===== src/rtl/exec_pkg.sv =====
// Shared definitions for the execute sequencer: opcodes, instruction field
// layout and the FSM state encoding.
package exec_pkg;

  localparam int INSTR_W = 16;
  localparam int FIELD_W = 4;
  localparam int IMM_W   = 8;

  // Instruction field positions: op[15:12] rd[11:8] rs1[7:4] rs2[3:0], imm8 = [7:0]
  localparam int OP_LSB  = 12;
  localparam int RD_LSB  = 8;
  localparam int RS1_LSB = 4;
  localparam int RS2_LSB = 0;
  localparam int IMM_LSB = 0;

  // Opcodes; ALU opcodes map straight onto alu_oper via op[1:0]
  localparam logic [FIELD_W-1:0] OP_ADD = 4'd0;
  localparam logic [FIELD_W-1:0] OP_SUB = 4'd1;
  localparam logic [FIELD_W-1:0] OP_MUL = 4'd2;
  localparam logic [FIELD_W-1:0] OP_SLT = 4'd3;
  localparam logic [FIELD_W-1:0] OP_LI  = 4'd4;

  typedef enum logic [2:0] {
    ST_IDLE = 3'd0,
    ST_READ = 3'd1,
    ST_EXEC = 3'd2,
    ST_WB   = 3'd3,
    ST_ERR  = 3'd4
  } state_e;

  // True for the four register-register ALU opcodes
  function automatic logic op_is_alu(input logic [FIELD_W-1:0] op);
    return (op <= OP_SLT);
  endfunction

endpackage


===== src/rtl/instr_decode.sv =====
// Purely combinational instruction decoder: splits the 16-bit word into
// register fields and classifies the opcode.
module instr_decode
  import exec_pkg::*;
(
  input  logic [INSTR_W-1:0] instr,
  output logic [FIELD_W-1:0] rd,
  output logic [FIELD_W-1:0] rs1,
  output logic [FIELD_W-1:0] rs2,
  output logic [IMM_W-1:0]   imm8,
  output logic [1:0]         alu_oper,
  output logic               is_alu,
  output logic               is_li,
  output logic               is_illegal
);

  logic [FIELD_W-1:0] op;

  // Field extraction and opcode classification
  always_comb begin
    op         = instr[OP_LSB  +: FIELD_W];
    rd         = instr[RD_LSB  +: FIELD_W];
    rs1        = instr[RS1_LSB +: FIELD_W];
    rs2        = instr[RS2_LSB +: FIELD_W];
    imm8       = instr[IMM_LSB +: IMM_W];
    alu_oper   = op[1:0];
    is_alu     = op_is_alu(op);
    is_li      = (op == OP_LI);
    is_illegal = !is_alu && !is_li;
  end

endmodule


===== src/rtl/exec_sequencer.sv =====
// Multi-cycle execute sequencer. Accepts one instruction at a time, reads the
// external register file, drives the external ALU and writes the result back.
//
// Handshake: an instruction transfers on a rising edge where instr_valid and
// instr_ready are both 1. instr_ready depends on the FSM state only (high in
// IDLE), so a requester may hold or drop instr_valid at will while busy.
//
// Timeline for an ALU op accepted at edge E0:
//   READ [E0,E1)  rf_ra1/rf_ra2 = rs1/rs2, operands captured at E1
//   EXEC [E1,E2)  alu_* driven from operand regs, result captured at E2
//   WB   [E2,E3)  rf_we/done high for this one cycle
// LI goes straight to WB; illegal opcodes spend one cycle in ERR.
module exec_sequencer
  import exec_pkg::*;
#(
  parameter int ADDR_W = 4,
  parameter int DATA_W = 32
) (
  input  logic              clk,
  input  logic              rst_n,
  input  logic              instr_valid,
  output logic              instr_ready,
  input  logic [15:0]       instr,
  output logic [ADDR_W-1:0] rf_ra1,
  output logic [ADDR_W-1:0] rf_ra2,
  input  logic [DATA_W-1:0] rf_rd1,
  input  logic [DATA_W-1:0] rf_rd2,
  output logic [ADDR_W-1:0] rf_wa,
  output logic [DATA_W-1:0] rf_wd,
  output logic              rf_we,
  output logic [DATA_W-1:0] alu_op1,
  output logic [DATA_W-1:0] alu_op2,
  output logic [1:0]        alu_oper,
  input  logic [DATA_W-1:0] alu_result,
  input  logic              alu_zero,
  output logic              done,
  output logic              illegal,
  output logic              zero_flag,
  output logic              busy,
  output logic [2:0]        dbg_state
);

  // Decoded view of the instruction currently offered on the input
  logic [FIELD_W-1:0] dec_rd;
  logic [FIELD_W-1:0] dec_rs1;
  logic [FIELD_W-1:0] dec_rs2;
  logic [IMM_W-1:0]   dec_imm8;
  logic [1:0]         dec_alu_oper;
  logic               dec_is_alu;
  logic               dec_is_li;
  logic               dec_is_illegal;

  instr_decode u_decode (
    .instr      (instr),
    .rd         (dec_rd),
    .rs1        (dec_rs1),
    .rs2        (dec_rs2),
    .imm8       (dec_imm8),
    .alu_oper   (dec_alu_oper),
    .is_alu     (dec_is_alu),
    .is_li      (dec_is_li),
    .is_illegal (dec_is_illegal)
  );

  state_e             state_q,     state_d;
  logic [ADDR_W-1:0]  rd_q,        rd_d;        // destination held across READ/EXEC
  logic [1:0]         pend_oper_q, pend_oper_d; // opcode held until EXEC
  logic [DATA_W-1:0]  opa_q,       opa_d;       // operand registers
  logic [DATA_W-1:0]  opb_q,       opb_d;
  logic [1:0]         alu_oper_q,  alu_oper_d;
  logic [ADDR_W-1:0]  rf_ra1_q,    rf_ra1_d;
  logic [ADDR_W-1:0]  rf_ra2_q,    rf_ra2_d;
  logic [ADDR_W-1:0]  rf_wa_q,     rf_wa_d;
  logic [DATA_W-1:0]  rf_wd_q,     rf_wd_d;     // doubles as the captured result
  logic               rf_we_q,     rf_we_d;
  logic               done_q,      done_d;
  logic               illegal_q,   illegal_d;
  logic               zero_flag_q, zero_flag_d;

  // Next-state and registered-output computation; pulses default low and
  // are raised only on the edge that enters WB or ERR.
  always_comb begin
    state_d     = state_q;
    rd_d        = rd_q;
    pend_oper_d = pend_oper_q;
    opa_d       = opa_q;
    opb_d       = opb_q;
    alu_oper_d  = alu_oper_q;
    rf_ra1_d    = rf_ra1_q;
    rf_ra2_d    = rf_ra2_q;
    rf_wa_d     = rf_wa_q;
    rf_wd_d     = rf_wd_q;
    rf_we_d     = 1'b0;
    done_d      = 1'b0;
    illegal_d   = 1'b0;
    zero_flag_d = zero_flag_q;

    unique case (state_q)
      ST_IDLE: begin
        if (instr_valid) begin
          if (dec_is_illegal) begin
            state_d   = ST_ERR;
            illegal_d = 1'b1;
          end else if (dec_is_li) begin
            state_d = ST_WB;
            rf_we_d = 1'b1;
            done_d  = 1'b1;
            rf_wa_d = ADDR_W'(dec_rd);
            rf_wd_d = {{(DATA_W-IMM_W){1'b0}}, dec_imm8};
          end else if (dec_is_alu) begin
            state_d     = ST_READ;
            rd_d        = ADDR_W'(dec_rd);
            pend_oper_d = dec_alu_oper;
            rf_ra1_d    = ADDR_W'(dec_rs1);
            rf_ra2_d    = ADDR_W'(dec_rs2);
          end
        end
      end
      ST_READ: begin
        state_d    = ST_EXEC;
        opa_d      = rf_rd1;
        opb_d      = rf_rd2;
        alu_oper_d = pend_oper_q;
      end
      ST_EXEC: begin
        state_d     = ST_WB;
        rf_we_d     = 1'b1;
        done_d      = 1'b1;
        rf_wa_d     = rd_q;
        rf_wd_d     = alu_result;
        zero_flag_d = alu_zero;
      end
      ST_WB:   state_d = ST_IDLE;
      ST_ERR:  state_d = ST_IDLE;
      default: state_d = ST_IDLE;
    endcase
  end

  // State and output registers; reset aborts any instruction in flight
  always_ff @(posedge clk or negedge rst_n) begin
    if (!rst_n) begin
      state_q     <= ST_IDLE;
      rd_q        <= '0;
      pend_oper_q <= '0;
      opa_q       <= '0;
      opb_q       <= '0;
      alu_oper_q  <= '0;
      rf_ra1_q    <= '0;
      rf_ra2_q    <= '0;
      rf_wa_q     <= '0;
      rf_wd_q     <= '0;
      rf_we_q     <= 1'b0;
      done_q      <= 1'b0;
      illegal_q   <= 1'b0;
      zero_flag_q <= 1'b0;
    end else begin
      state_q     <= state_d;
      rd_q        <= rd_d;
      pend_oper_q <= pend_oper_d;
      opa_q       <= opa_d;
      opb_q       <= opb_d;
      alu_oper_q  <= alu_oper_d;
      rf_ra1_q    <= rf_ra1_d;
      rf_ra2_q    <= rf_ra2_d;
      rf_wa_q     <= rf_wa_d;
      rf_wd_q     <= rf_wd_d;
      rf_we_q     <= rf_we_d;
      done_q      <= done_d;
      illegal_q   <= illegal_d;
      zero_flag_q <= zero_flag_d;
    end
  end

  assign instr_ready = (state_q == ST_IDLE);
  assign busy        = (state_q != ST_IDLE);
  assign dbg_state   = state_q;
  assign rf_ra1      = rf_ra1_q;
  assign rf_ra2      = rf_ra2_q;
  assign rf_wa       = rf_wa_q;
  assign rf_wd       = rf_wd_q;
  assign rf_we       = rf_we_q;
  assign alu_op1     = opa_q;
  assign alu_op2     = opb_q;
  assign alu_oper    = alu_oper_q;
  assign done        = done_q;
  assign illegal     = illegal_q;
  assign zero_flag   = zero_flag_q;

endmodule


===== config.mk =====
export PLATFORM = asap7
export DESIGN_NAME = exec_sequencer
export DESIGN_NICKNAME = d
export VERILOG_FILES = /design/src/rtl/exec_pkg.sv /design/src/rtl/instr_decode.sv /design/src/rtl/exec_sequencer.sv
export SDC_FILE = /design/constraint.sdc
export NUM_CORES = 1
export LEC_CHECK = 0
export BUFFER_PORTS_ARGS = -buffer_cell BUFx2_ASAP7_75t_R
export CAP_MARGIN = 20
export CORE_ASPECT_RATIO = 2
export CORE_UTILIZATION = 55
export CORNER = BC
export DETAILED_ROUTE_END_ITERATION = 7
export HOLD_SLACK_MARGIN = 15.0
export PLACE_DENSITY_LB_ADDON = 0.08
export SYNTH_ARGS = -nofsm -noshare
export SYNTH_HDL_FRONTEND = slang
export SYNTH_SLANG_ARGS = --single-unit

===== constraint.sdc =====
# times in ps, capacitances in fF
create_clock -name clk -period 450 [get_ports clk]
set_input_delay 67.5 -clock clk [delete_from_list [all_inputs] [get_ports clk]]
set_output_delay 67.5 -clock clk [all_outputs]
set_load 1 [all_outputs]

Word level (Yosys, flattened, before mapping) --
Cells that the tools add are included.
Storage, ports and cells: bits in registers 122, bits in latches 0, memory bits (writable) 0, bits in read-only memories 0, input bits 116, output and inout port bits 119, logic and storage cells 52, memories 0
Cells by class: add/sub/neg operators 0, multipliers 0, divide/modulo/power cells 0, $lt $le $gt $ge 1, eq/ne operators 7, shifts and indexed selects 0, multiplexer cells 20, bitwise operators 2, reductions and logical operators 9
Operators with widths (number):
- two-way mux 32 bit | 3
- case mux 32 bit (2 select lines) | 1
- two-way mux 3 bit | 4
- two-way mux 4 bit | 3
- case mux 3 bit (3 select lines) | 1
- case mux 4 bit (2 select lines) | 1
- two-way mux 1 bit | 6
- AND reduction 5 bit | 1
- equality test 4 x 3 -> 1 bit, second input constant | 1
- <= comparator 4 x 2 -> 1 bit, second input constant | 1
- != test 2 bit, second input constant | 2
- != test 4 x 1 -> 1 bit, second input constant | 1
- AND reduction 4 bit | 1
- equality test 3 x 1 -> 1 bit, second input constant | 1
- equality test 3 x 2 -> 1 bit, second input constant | 1
- logical NOT 3 bit | 1
- nonzero test 3 bit | 1
- logical NOT 1 bit | 2
- != test 2 x 1 -> 1 bit, second input constant | 1
- NOT 1 bit | 2
- case mux 1 bit (2 select lines) | 1
- AND reduction 2 bit | 1
- nonzero test 2 bit | 1
- logical AND 1 bit | 1

Logic depth before layout (Yosys ltp) --
Gate-level depths: netlist of the first run.
depth in word-level cells 6, depth in mapped cells 9, depth with buffers taken out 6

Cells and area by module --
Synthesis of the first run repeated with hierarchy kept, for this count alone.
Unflattened totals: cell total of the unflattened synthesis 548, area, all modules 79.884 um^2
By module, submodules not included:
- exec_sequencer | instances 1, cells an instance 520, area an instance 77.726 um^2, sequential area each 46.248 um^2
- instr_decode | instances 1, cells an instance 28, area an instance 2.158 um^2, sequential area each 0.000 um^2

Worst setup path after synthesis of the first run --
No wires, ideal clock.
path kind input to register, start input instr_valid, end register rf_wa_q[0], in the netlist rf_wa[0], library setup time 5.9 ps, data arrival time 187.1 ps, required time 444.1 ps, setup slack 257.0 ps, stages 6, buffers on the path 2, path through NAND3x2 OR5x1 BUFx6f BUFx12f OR3x1 OA211x2
On the way: longest elaborated chain between the ends 2
RTL lines:
- start, declared | line exec_sequencer.sv:21 | input logic instr_valid,
- != test 2 bit (no line)
- AND reduction 4 bit (no line)
- end signal, assigned | line exec_sequencer.sv:165 | rf_wa_q <= rf_wa_d;
- end, declared | line exec_sequencer.sv:73 | logic [ADDR_W-1:0] rf_wa_q, rf_wa_d;
Every way passes these cells. A chain may end at the register's enable or synchronous reset.

Worst setup path in the final report of the first run --
start register state_q[0], in the netlist dbg_state[0], end register rf_wa_q[1], in the netlist rf_wa[1]
On the way: longest elaborated chain between the ends 3, elaborated cells on any way between the ends 8, those cells by class 4 x eq/ne; 1 x mux; 3 x reduce/logical
RTL lines:
- start, declared | line exec_sequencer.sv:65 | state_e state_q, state_d;
- start signal, assigned | line exec_sequencer.sv:157 | state_q <= state_d;
- logical NOT 3 bit / equality test 3 x 2 -> 1 bit (equally long branches) | line exec_sequencer.sv:98 | unique case (state_q)
- != test 2 bit (no line), or another cell as far along
- AND reduction 4 bit (no line)
Parallel ways exist; a longest one is shown, timed or not.

==> flow_summary.yaml, run 1 <==
run_status:
  outcome: "completed"
grt:
  grt_util_all_layers: 0.116
  wire_length_of_the_first_global_routing_pass_um: 2930
  grt.overflow.total: 0
  grt_start_max_net_pins: 69
  grt_pass1_vias: 5959
floorplanning:
  pin_count: 235
  fp-row-count: 62
  die_width_um: 10.5
  core_area_um2: 141
  die_height_um: 19.0
  floorplan.initialDensity: 0.562
  design.die.area_um2: 199
timing:
  maxClockFrequency_mhz: 3840
  finalWorstPathRequiredPeriod_ps: 260
  fin_hold_ws_ps: 18.9
  setup-violations-final: 0
  tightestPinTransition_ps: 209
  final_worst_clock_skew_ps: 4.14
  final_hold_viol_count: 0
  max-slew-margin-rel: 0.347
  fin_setup_tns_ps: 0
  rsz0062_at_grt: "false"
  final.period_utilization: 0.579
  max_slew_violation_count: 0
final_layout:
  most_frequent_cells_in_the_layout: "BUFx2_ASAP7_75t_R (235), DFFASRHQNx1_ASAP7_75t_R (122), TIEHIx1_ASAP7_75t_R (122)"
  drive_above_1_share: 0.403
  most_frequent_standard_cell_in_the_layout_excluding_fill_and_tap_cells: "BUFx2_ASAP7_75t_R"
  diodes: 0
  postLayoutCoreUtil: 0.767
  final_nets: 1009
  layout-area-overhead-vs-synth_pct: 36.6
  finalNonFillerCells: 1028
critical_path:
  start_kind: "flip-flop"
  timing.setup.critical_path_class: "reg2reg"
  critical_path.endpoint_type: "flip-flop"
  critical_path_at_ps: 314
  required_ps: 504
  critPathMaxFanout: 37
placement:
  place_hpwl_um: 1470
  placedCellCount: 997
  place.gp.congestion: 0.563
  port_buffers: 234
power:
  share_clk_of_total_power: 0.210
  cellInternalPower_mw: 1.55
  power.combinational.fraction: 0.440
  power_per_cell_area_nw_per_um2: 21000
  power_frac_seq: 0.350
  irDropWorstVdd_uv: 6650
  p_total_mw: 2.27
  total_leakage_power_nw: 50.3
  power.share.switching: 0.316
  p_switching_mw: 0.719
clock_network:
  cts_num_sinks: 122
  maximum_level_of_the_cts_h_tree: 4
  tritoncts: "built"
  clock-root-buffer: "BUFx4_ASAP7_75t_R"
  cts_buffers: 17
  clock_tree.buffer_depth: 2
  clkLatencyLatePin_ps: 62
  path_clk_slew_ps: 11
synthesis:
  yosys.cell_types.count: 25
  synth_seq_area_share: 0.584
  yosys_warnings: 1
  postSynthAreaPerCell_um2: 0.145
  synthDominantCellAreaShare: 0.584
  biggest_area_consumer_among_synthesized_cells: "DFFASRHQNx1_ASAP7_75t_R"
  netlist_top_cells_area: "DFFASRHQNx1_ASAP7_75t_R (58%), AO21x1_ASAP7_75t_R (10%), AND2x2_ASAP7_75t_R (7.0%)"
  synth_cells: 547
  synthesis.area_um2: 79.2
  synth_seq_cells: 122
detailed_routing:
  wirelength_um: 1860
  route.detailed.vias_per_inst: 5.87
  dr_total_vias: 6033
  first_iteration_detailed_routing_drc_count: 104
  drt_first_pass_iters: 3
  antenna_violating_nets_post_route: 0
  post-route-drc-count: 0
  wl_per_cell_um: 1.81
job:
  maxCapViolations: 0
min_path:
  min-delay-path-class: "in2reg"
## area by class of cell
class | count | area (um^2)
well taps | 124 | 3.62
clock inverters | 4 | 0.306
tie cells | 122 | 5.34
inverters | 123 | 5.44
repair buffers | 240 | 17.9
fillers | 762 | 32.8
flip-flops and latches | 122 | 46.2
multi-input cells | 267 | 24.3
clock buffers | 26 | 5.07
## logic make-up after synthesis
family / count (synthesis) / synth area share
AO/OA/AOI/OAI: 121 / 0.141
AND/OR/NAND/NOR: 146 / 0.166
flip-flops: 122 / 0.584
buffers and inverters: 157 / 0.108
other: 1 / 0.000552
## sequential cells by signal (all words and copies together), names as in the netlist
| signal | cells |
|---|---|
| alu_oper | 2 |
| done | 1 |
| zero_flag | 1 |
| illegal | 1 |
| rf_ra2 | 4 |
| rf_ra1 | 4 |
| rf_wd | 32 |
| dbg_state | 3 |
| alu_op2 | 32 |
| alu_op1 | 32 |
| rd_q | 4 |
| rf_wa | 4 |
| pend_oper_q | 2 |
## routing by layer
metal,vias up,track usage,wire length [um]
M3,485,0.255,988
M1,2258,-,-
M6,0,0,0
M7,-,0,0
M5,0,0.0592,147
M4,150,0.0458,192
M2,3140,0.209,532
## path summary, 6_finish.rpt
path,from,to,slack [ps],depth (start not counted)
max,dbg_state[0]$_DFFE_PN0P_,rf_wa[1]$_DFFE_PN0P_,190,4
min,alu_result[20],rf_wd[20]$_DFFE_PN0P_,19,2
max reg2reg,dbg_state[0]$_DFFE_PN0P_,rf_wa[1]$_DFFE_PN0P_,190,4
min reg2reg,alu_op1[15]$_DFFE_PN0P_,alu_op1[15]$_DFFE_PN0P_,48,2
max in group asynchronous,rst_n,alu_op1[7]$_DFFE_PN0P_,333,3
min in group asynchronous,rst_n,alu_op1[18]$_DFFE_PN0P_,25,2
## critical path, stage by stage, from the launching register on
cell	delay (ps)
DFFASRHQNx1_ASAP7_75t_R	65
NAND3x2_ASAP7_75t_R	12
OR5x1_ASAP7_75t_R	108
OR3x1_ASAP7_75t_R	36
OA211x2_ASAP7_75t_R	28
## cell usage after synthesis
library cell,instances
OR2x2_ASAP7_75t_R,2
OA21x2_ASAP7_75t_R,6
BUFx2_ASAP7_75t_R,24
INVx4_ASAP7_75t_R,1
DFFASRHQNx1_ASAP7_75t_R,122
INVx1_ASAP7_75t_R,121
OA211x2_ASAP7_75t_R,12
AND3x1_ASAP7_75t_R,29
NOR2x1_ASAP7_75t_R,15
OR5x1_ASAP7_75t_R,1
OAI21x1_ASAP7_75t_R,2
NAND2x2_ASAP7_75t_R,1
AO21x1_ASAP7_75t_R,95
NAND2x1_ASAP7_75t_R,5
BUFx3_ASAP7_75t_R,5
AND2x2_ASAP7_75t_R,63
AND2x4_ASAP7_75t_R,1
BUFx12f_ASAP7_75t_R,2
BUFx6f_ASAP7_75t_R,3
TIEHIx1_ASAP7_75t_R,1
NAND3x2_ASAP7_75t_R,1
INVx2_ASAP7_75t_R,1
OR3x1_ASAP7_75t_R,25
AO21x2_ASAP7_75t_R,6
AND4x1_ASAP7_75t_R,3
## power by group through the flow
stage / Sequential, mW / Clock [mW] / Combinational, mW
3_3_place_gp: 0.800 / 0 / 0.983
2_1_floorplan: 0.784 / 0 / 0.708
5_1_grt: 0.804 / 0.493 / 1.05
4_1_cts: 0.796 / 0.478 / 1.00
6_report: 0.795 / 0.477 / 1.00
3_5_place_dp: 0.804 / 0 / 0.998
## timing repair
item / 4_1_cts / 5_1_grt
hold buffers: 0 / 1
setup buffers: 0 / 0
gates resized for setup: 0 / 0
hold endpoints to repair: 0 / 5
## metrics by stage
step,setup slack [ps],instance area (um^2)
2_1_floorplan,257,84.5
3_3_place_gp,182,102
3_5_place_dp,178,103
4_1_cts,194,108
5_1_grt,182,108
6_report,190,108
Power figures use the tool's default switching activity.
==> run 2: changes to the inputs <==
--- a/config.mk
+++ b/config.mk
@@ -8,7 +8,7 @@
 export BUFFER_PORTS_ARGS = -buffer_cell BUFx2_ASAP7_75t_R
 export CAP_MARGIN = 20
 export CORE_ASPECT_RATIO = 2
-export CORE_UTILIZATION = 55
+export CORE_UTILIZATION = 46
 export CORNER = BC
 export DETAILED_ROUTE_END_ITERATION = 7
 export HOLD_SLACK_MARGIN = 15.0
==> constraint.sdc (replaced) <==
# times in ps, capacitances in fF
create_clock -name clk -period 235 [get_ports clk]
set_input_delay 35.25 -clock clk [delete_from_list [all_inputs] [get_ports clk]]
set_output_delay 35.25 -clock clk [all_outputs]
set_load 1 [all_outputs]
==> run 2 against run 1 <==
Against the previous run: sequential power grew 90%; sequential cell count unchanged; clock skew fell by 0.80 ps; setup slack got worse by 170 ps; largest cell class unchanged; worst hold slack lost 1.4 ps; highest routed layer unchanged.
==> flow_summary.yaml, run 2 (synthesized netlist as in run 1, its figures left out) <==
clock_network:
  clock-root-buffer: "BUFx4_ASAP7_75t_R"
  clock_tree.buffer_depth: 2
  cts_buffers: 17
  clkLatencyLatePin_ps: 62
  maximum_level_of_the_cts_h_tree: 4
  path_clk_slew_ps: 12
  tritoncts: "built"
  cts_hold_buffers: 212
  ctsResizeCount: 0
  cts_num_sinks: 122
  post-cts-setup-buffers: 0
final_layout:
  most_frequent_standard_cell_in_the_layout_excluding_fill_and_tap_cells: "BUFx2_ASAP7_75t_R"
  postLayoutCoreUtil: 0.760
  layout-area-overhead-vs-synth_pct: 62.6
  most_frequent_cells_in_the_layout: "BUFx2_ASAP7_75t_R (510), DFFASRHQNx1_ASAP7_75t_R (122), TIEHIx1_ASAP7_75t_R (122)"
  fillers: 791
  drive_above_1_share: 0.544
  final_nets: 1288
  diodes: 0
critical_path:
  regToRegStartpoint: "dbg_state[0]$_DFFE_PN0P_"
  critical_path.endpoint_type: "flip-flop"
  critical_path.reg2reg.endpoint: "rf_wd[13]$_DFFE_PN0P_"
  required_ps: 281
  critPathMaxFanout: 26
  critPathSlowestCell: "DFFASRHQNx1_ASAP7_75t_R"
  critical_path_at_ps: 266
  setup.reg_to_reg.worst_slack_ps: 16
  path_delay_family: "simple AND/OR/NAND/NOR gates"
  timing.critical_path.buf_inv: 2
  timing.setup.critical_path_class: "reg2reg"
  crit_path_max_incr_delay_ps: 64
  cp_cell_sequence: "AND2x4 -> AND2x2 -> BUFx3 -> AO21x1 -> BUFx2"
  timing.reg2reg.worst_path_depth: 5
  start_kind: "flip-flop"
grt:
  grt_pass1_vias: 7048
  grt_start_max_net_pins: 69
  globalRoute.busiestLayer: "M3"
  grtUsagem4: 0.0407
  gr_util_m2: 0.209
  wire_length_of_the_first_global_routing_pass_um: 3300
  grt.overflow.total: 0
  grt.m3_usage: 0.240
  grt_util_all_layers: 0.111
timing:
  tightestPinTransition_ps: 161
  max_slew_violation_count: 0
  finalWorstPathRequiredPeriod_ps: 219
  final.period_utilization: 0.932
  final_hold_viol_count: 0
  setup-violations-final: 0
  maxClockFrequency_mhz: 4560
  rsz0062_at_grt: "false"
  fin_hold_ws_ps: 17.5
  max-slew-margin-rel: 0.497
  final_worst_clock_skew_ps: 3.34
  fin_setup_tns_ps: 0
detailed_routing:
  dr_total_vias: 7366
  wl_per_cell_um: 1.62
  post-route-drc-count: 0
  route.detailed.vias_per_inst: 5.58
  wirelength_um: 2140
  drt_first_pass_iters: 4
  first_iteration_detailed_routing_drc_count: 133
  antenna_violating_nets_post_route: 0
floorplanning:
  design.die.area_um2: 232
  floorplan.initialDensity: 0.467
  core_area_um2: 170
  pin_count: 235
  fp-row-count: 68
  die_width_um: 11.3
  die_height_um: 20.6
power:
  p_total_mw: 4.60
  power_per_cell_area_nw_per_um2: 35700
  irDropWorstVdd_uv: 9620
  total_leakage_power_nw: 62.7
min_path:
  timing.hold.worst_path_depth: 4
  min-delay-path-class: "in2reg"
  min_delay_worst_endpoint: "rf_wd[6]$_DFFE_PN0P_"
  holdCritStartpoint: "alu_result[6]"
job:
  maxCapViolations: 0
placement:
  place_hpwl_um: 1440
  place.gp.congestion: 0.572
  port_buffers: 234
run_status:
  outcome: "completed"
## run 2: cell types whose count changed in the layout (fill, tap and decap cells not counted)
cell,delta
BUFx12_ASAP7_75t_R,-1
BUFx16f_ASAP7_75t_R,-1
BUFx2_ASAP7_75t_R,+275
BUFx3_ASAP7_75t_R,+5
BUFx6f_ASAP7_75t_R,+4
BUFx8_ASAP7_75t_R,-2
INVx3_ASAP7_75t_R,+2
INVx4_ASAP7_75t_R,-1
## run 2: worst max-delay path by stage
stage | endpoint | slack, ps | startpoint | depth (start not counted)
floorplan | rf_ra1[0]$_DFFE_PN0P_ | 48 | dbg_state[2]$_DFFE_PN0P_ | 7
finish | rf_wd[13]$_DFFE_PN0P_ | 16 | dbg_state[0]$_DFFE_PN0P_ | 5
CTS | instr_ready | 16 | dbg_state[0]$_DFFE_PN0P_ | 4
detailed placement | rf_wd[24]$_DFFE_PN0P_ | 33 | dbg_state[0]$_DFFE_PN0P_ | 4
global placement | rf_wd[18]$_DFFE_PN0P_ | 37 | dbg_state[0]$_DFFE_PN0P_ | 4
global route | instr_ready | 12 | dbg_state[0]$_DFFE_PN0P_ | 4
## run 2: per-layer routing
| layer | part of all wire | up-vias | routed length (um) |
|---|---|---|---|
| M3 | 0.53 | 544 | 1150 |
| M1 | - | 2818 | - |
| M6 | 0 | 0 | 0 |
| M2 | 0.30 | 3859 | 652 |
| M4 | 0.10 | 145 | 225 |
| M7 | 0 | - | 0 |
| M5 | 0.056 | 0 | 120 |
## run 2: metrics by stage
stage / instance area, um^2 / setup WS [ps] / std cells
5_1_grt: 129 / 11.9 / 1321
2_1_floorplan: 84.5 / 47.6 / 668
3_3_place_gp: 104 / 36.5 / 1017
6_report: 129 / 15.9 / 1321
3_5_place_dp: 104 / 33.2 / 1017
4_1_cts: 124 / 15.7 / 1261
## run 2: cell type report
cell class / count / area, um^2 / area share
Clock inverter: 5 / 0.365 / 0.00283
Sequential cell: 122 / 46.2 / 0.359
Tap cell: 136 / 3.97 / 0.0308
Timing Repair Buffer: 519 / 38.3 / 0.298
Tie cell: 122 / 5.34 / 0.0414
Inverter: 123 / 5.44 / 0.0422
Multi-Input combinational cell: 267 / 24.3 / 0.189
Clock buffer: 27 / 4.78 / 0.0371
## run 2: power breakdown
| group | internal, mW | leakage (nW) | switching, mW | total (mW) |
|---|---|---|---|---|
| sequential | 1.36 | 14.1 | 0.149 | 1.51 |
| combinational | 1.21 | 43.9 | 1.00 | 2.21 |
| clock | 0.562 | 4.66 | 0.313 | 0.875 |
## run 2: worst register-to-register path, stage delays in order, from the launching register on
cell and delay (ps):
DFFASRHQNx1_ASAP7_75t_R 64, AND2x4_ASAP7_75t_R 26, AND2x2_ASAP7_75t_R 39, BUFx3_ASAP7_75t_R 35, AO21x1_ASAP7_75t_R 29, BUFx2_ASAP7_75t_R 13
==> run 3: changes to the inputs <==
--- a/config.mk
+++ b/config.mk
@@ -5,10 +5,11 @@
 export SDC_FILE = /design/constraint.sdc
 export NUM_CORES = 1
 export LEC_CHECK = 0
+export ABC_AREA = 1
 export BUFFER_PORTS_ARGS = -buffer_cell BUFx2_ASAP7_75t_R
 export CAP_MARGIN = 20
 export CORE_ASPECT_RATIO = 2
-export CORE_UTILIZATION = 46
+export CORE_UTILIZATION = 47
 export CORNER = BC
 export DETAILED_ROUTE_END_ITERATION = 7
 export HOLD_SLACK_MARGIN = 15.0
==> constraint.sdc (replaced) <==
# times in ps, capacitances in fF
create_clock -name clk -period 200 [get_ports clk]
set_input_delay 30 -clock clk [delete_from_list [all_inputs] [get_ports clk]]
set_output_delay 30 -clock clk [all_outputs]
set_load 1 [all_outputs]
==> run 3 against run 2 <==
Against the previous run: setup slack lost 9.5 ps; design area grew 11%; synthesized cell count grew 9.5%; utilization grew 3.3 points; worst hold slack lost 0.74 ps; clock power grew 17%; critical path depth grew 3; synthesized area grew 7.8%; register-to-register slack lost 9 ps; largest cell class unchanged; highest routed layer unchanged.
==> flow_summary.yaml, run 3 <==
final_layout:
  most_frequent_standard_cell_in_the_layout_excluding_fill_and_tap_cells: "BUFx2_ASAP7_75t_R"
  postLayoutCoreUtil: 0.793
  final_nets: 1431
  most_frequent_cells_in_the_layout: "BUFx2_ASAP7_75t_R (579), INVx1_ASAP7_75t_R (136), DFFASRHQNx1_ASAP7_75t_R (122), TIEHIx1_ASAP7_75t_R (122), NAND2x1_ASAP7_75t_R (85)"
  drive_above_1_share: 0.492
  fillers: 846
  diodes: 0
  layout-area-overhead-vs-synth_pct: 66.8
clock_network:
  clock-root-buffer: "BUFx4_ASAP7_75t_R"
  cts_num_sinks: 122
  clkLatencyLatePin_ps: 61
  cts_buffers: 17
  maximum_level_of_the_cts_h_tree: 4
  clock_tree.buffer_depth: 2
  path_clk_slew_ps: 12
  tritoncts: "built"
placement:
  place_hpwl_um: 1670
  place.gp.congestion: 0.568
  pre_cts_ws_ps: 14.7
  port_buffers: 234
grt:
  grt_start_max_net_pins: 32
  gr_util_m2: 0.197
  grt_util_all_layers: 0.116
  grtUsagem4: 0.0403
  wire_length_of_the_first_global_routing_pass_um: 3590
  grt.overflow.total: 0
  grt_pass1_vias: 7624
  grt.m3_usage: 0.272
  globalRoute.busiestLayer: "M3"
critical_path:
  worstSetupEndpoint: "rf_wd[26]$_DFFE_PN0P_"
  required_ps: 247
  timing.reg2reg.worst_path_depth: 8
  timing.setup.critical_path_class: "reg2reg"
  critical_path_at_ps: 240
  critPathMaxFanout: 14
  critical_path.reg2reg.endpoint: "rf_wd[26]$_DFFE_PN0P_"
  critical_path.endpoint_type: "flip-flop"
  worstSetupStartpoint: "dbg_state[2]$_DFFE_PN0P_"
  regToRegStartpoint: "dbg_state[2]$_DFFE_PN0P_"
  start_kind: "flip-flop"
  setup.reg_to_reg.worst_slack_ps: 6
job:
  maxCapViolations: 0
floorplanning:
  floorplan.initialDensity: 0.475
  design.die.area_um2: 243
  core_area_um2: 180
  pin_count: 235
  fp-row-count: 70
  die_height_um: 21.1
  die_width_um: 11.5
detailed_routing:
  drt_first_pass_iters: 4
  post-route-drc-count: 0
  detail_route.wirelength.m2_um: 685
  dr_wl_m3_um: 1410
  dr_total_vias: 7916
  route.detailed.vias_per_inst: 5.39
  wirelength_um: 2450
  first_iteration_detailed_routing_drc_count: 112
  m4RoutedLength_um: 199
  antenna_violating_nets_post_route: 0
  wl_per_cell_um: 1.67
synthesis:
  synth_seq_area_share: 0.542
  postSynthAreaPerCell_um2: 0.143
  biggest_area_consumer_among_synthesized_cells: "DFFASRHQNx1_ASAP7_75t_R"
  synth_seq_cells: 122
  yosys-top-cells-count: "INVx1_ASAP7_75t_R (136), DFFASRHQNx1_ASAP7_75t_R (122), NAND2x1_ASAP7_75t_R (85), NOR2x1_ASAP7_75t_R (75), AO21x1_ASAP7_75t_R (69)"
  synth_cells: 599
  synthesis.area_um2: 85.4
  synthDominantCellAreaShare: 0.542
  ys_async_sr_fraction: 1.00
  yosys_warnings: 1
  library_cell_with_the_highest_instance_count_after_synthesis: "INVx1_ASAP7_75t_R"
  yosys.cell_types.count: 19
  primary_ff_master_synth: "DFFASRHQNx1_ASAP7_75t_R"
  netlist_top_cells_area: "DFFASRHQNx1_ASAP7_75t_R (54%), NAND2x1_ASAP7_75t_R (8.7%), NOR2x1_ASAP7_75t_R (7.7%)"
timing:
  rsz0062_at_grt: "false"
  final_hold_viol_count: 0
  max-slew-margin-rel: 0.710
  max_slew_violation_count: 0
  final_worst_clock_skew_ps: 2.93
  fin_setup_tns_ps: 0
  postLayoutSetupSlackWorst_ps: 6.42
  setup-violations-final: 0
  maxClockFrequency_mhz: 5170
  final.period_utilization: 0.968
  fin_hold_ws_ps: 16.7
  finalWorstPathRequiredPeriod_ps: 194
  tightestPinTransition_ps: 92.8
run_status:
  outcome: "completed"
power:
  total_leakage_power_nw: 69.8
  irDropWorstVdd_uv: 13500
  power.combinational.fraction: 0.491
  power_per_cell_area_nw_per_um2: 39100
  p_total_mw: 5.57
  power_frac_seq: 0.326
  power.share.switching: 0.362
  p_switching_mw: 2.02
  cellInternalPower_mw: 3.55
  share_clk_of_total_power: 0.184
min_path:
  min-delay-path-class: "in2reg"
run 3: cell types whose count changed after synthesis, moves of 15 or more:
cell and change:
NOR2x1_ASAP7_75t_R +60, OR3x1_ASAP7_75t_R -25, OAI21x1_ASAP7_75t_R +49, INVx1_ASAP7_75t_R +15, AND2x2_ASAP7_75t_R -63, NAND2x1_ASAP7_75t_R +80, AND3x1_ASAP7_75t_R -29, AO21x1_ASAP7_75t_R -26
run 3: what timing repair did:
action                                  in CTS  in global routing
hold buffers                               225                120
endpoints found under the setup margin       2                  3
pin swaps                                    0                  1
gates resized for setup                      1                  2
setup buffers                                3                  2
gates cloned                                 0                  1
endpoints found under the hold margin      171                 49
run 3: worst min path at each step:
stage	from	to	cells past startpoint
5_1_grt	rf_rd1[1]	alu_op1[1]$_DFFE_PN0P_	5
2_1_floorplan	rst_n	alu_op1[0]$_DFFE_PN0P_	0
3_5_place_dp	rf_wd[29]$_DFFE_PN0P_	rf_wd[29]$_DFFE_PN0P_	1
3_3_place_gp	rf_wd[18]$_DFFE_PN0P_	rf_wd[18]$_DFFE_PN0P_	1
4_1_cts	rf_rd1[16]	alu_op1[16]$_DFFE_PN0P_	2
6_report	alu_result[9]	rf_wd[9]$_DFFE_PN0P_	6
run 3: kinds of logic after synthesis:
logic type	Yosys count	share of synthesized area
AO/OA/AOI/OAI	123	0.145
buffers and inverters	168	0.104
other	1	0.000512
flip-flops	122	0.542
AND/OR/NAND/NOR	185	0.209
run 3: per-stage QoR:
stage	cell area [um^2]	cells
final	142	1468
after floorplan	90.7	720
after global routing	142	1468
after global placement	111	1085
after detailed placement	111	1085
after CTS	133	1345
run 3: critical path, cell delays in order (launching register included):
cell	delay [ps]
DFFASRHQNx1_ASAP7_75t_R	49
BUFx3_ASAP7_75t_R	21
NAND2x2_ASAP7_75t_R	12
NOR2x2_ASAP7_75t_R	14
INVx2_ASAP7_75t_R	10
OAI21x1_ASAP7_75t_R	13
BUFx10_ASAP7_75t_R	23
OAI21x1_ASAP7_75t_R	12
BUFx2_ASAP7_75t_R	15
run 3: per-layer routing:
metal | part of all wire | up-vias
M7 | 0 | -
M5 | 0.063 | 0
M6 | 0 | 0
M2 | 0.28 | 4142
M1 | - | 3087
M4 | 0.081 | 164
M3 | 0.58 | 523
run 3: area by class of cell:
type	count	area, um^2	area share
Sequential cell	122	46.2	0.325
Timing Repair Buffer	606	45.3	0.318
Multi-Input combinational cell	308	30.3	0.212
Inverter	138	6.07	0.0426
Tie cell	122	5.34	0.0375
Clock buffer	23	4.37	0.0307
Tap cell	140	4.08	0.0287
Clock inverter	9	0.744	0.00522
run 3: power by group through the flow:
stage	registers, mW	clock network, mW	logic, mW
2_1_floorplan	1.80	0	1.49
3_3_place_gp	1.83	0	2.15
3_5_place_dp	1.84	0	2.17
4_1_cts	1.81	1.03	2.58
5_1_grt	1.83	1.06	2.85
6_report	1.81	1.02	2.73
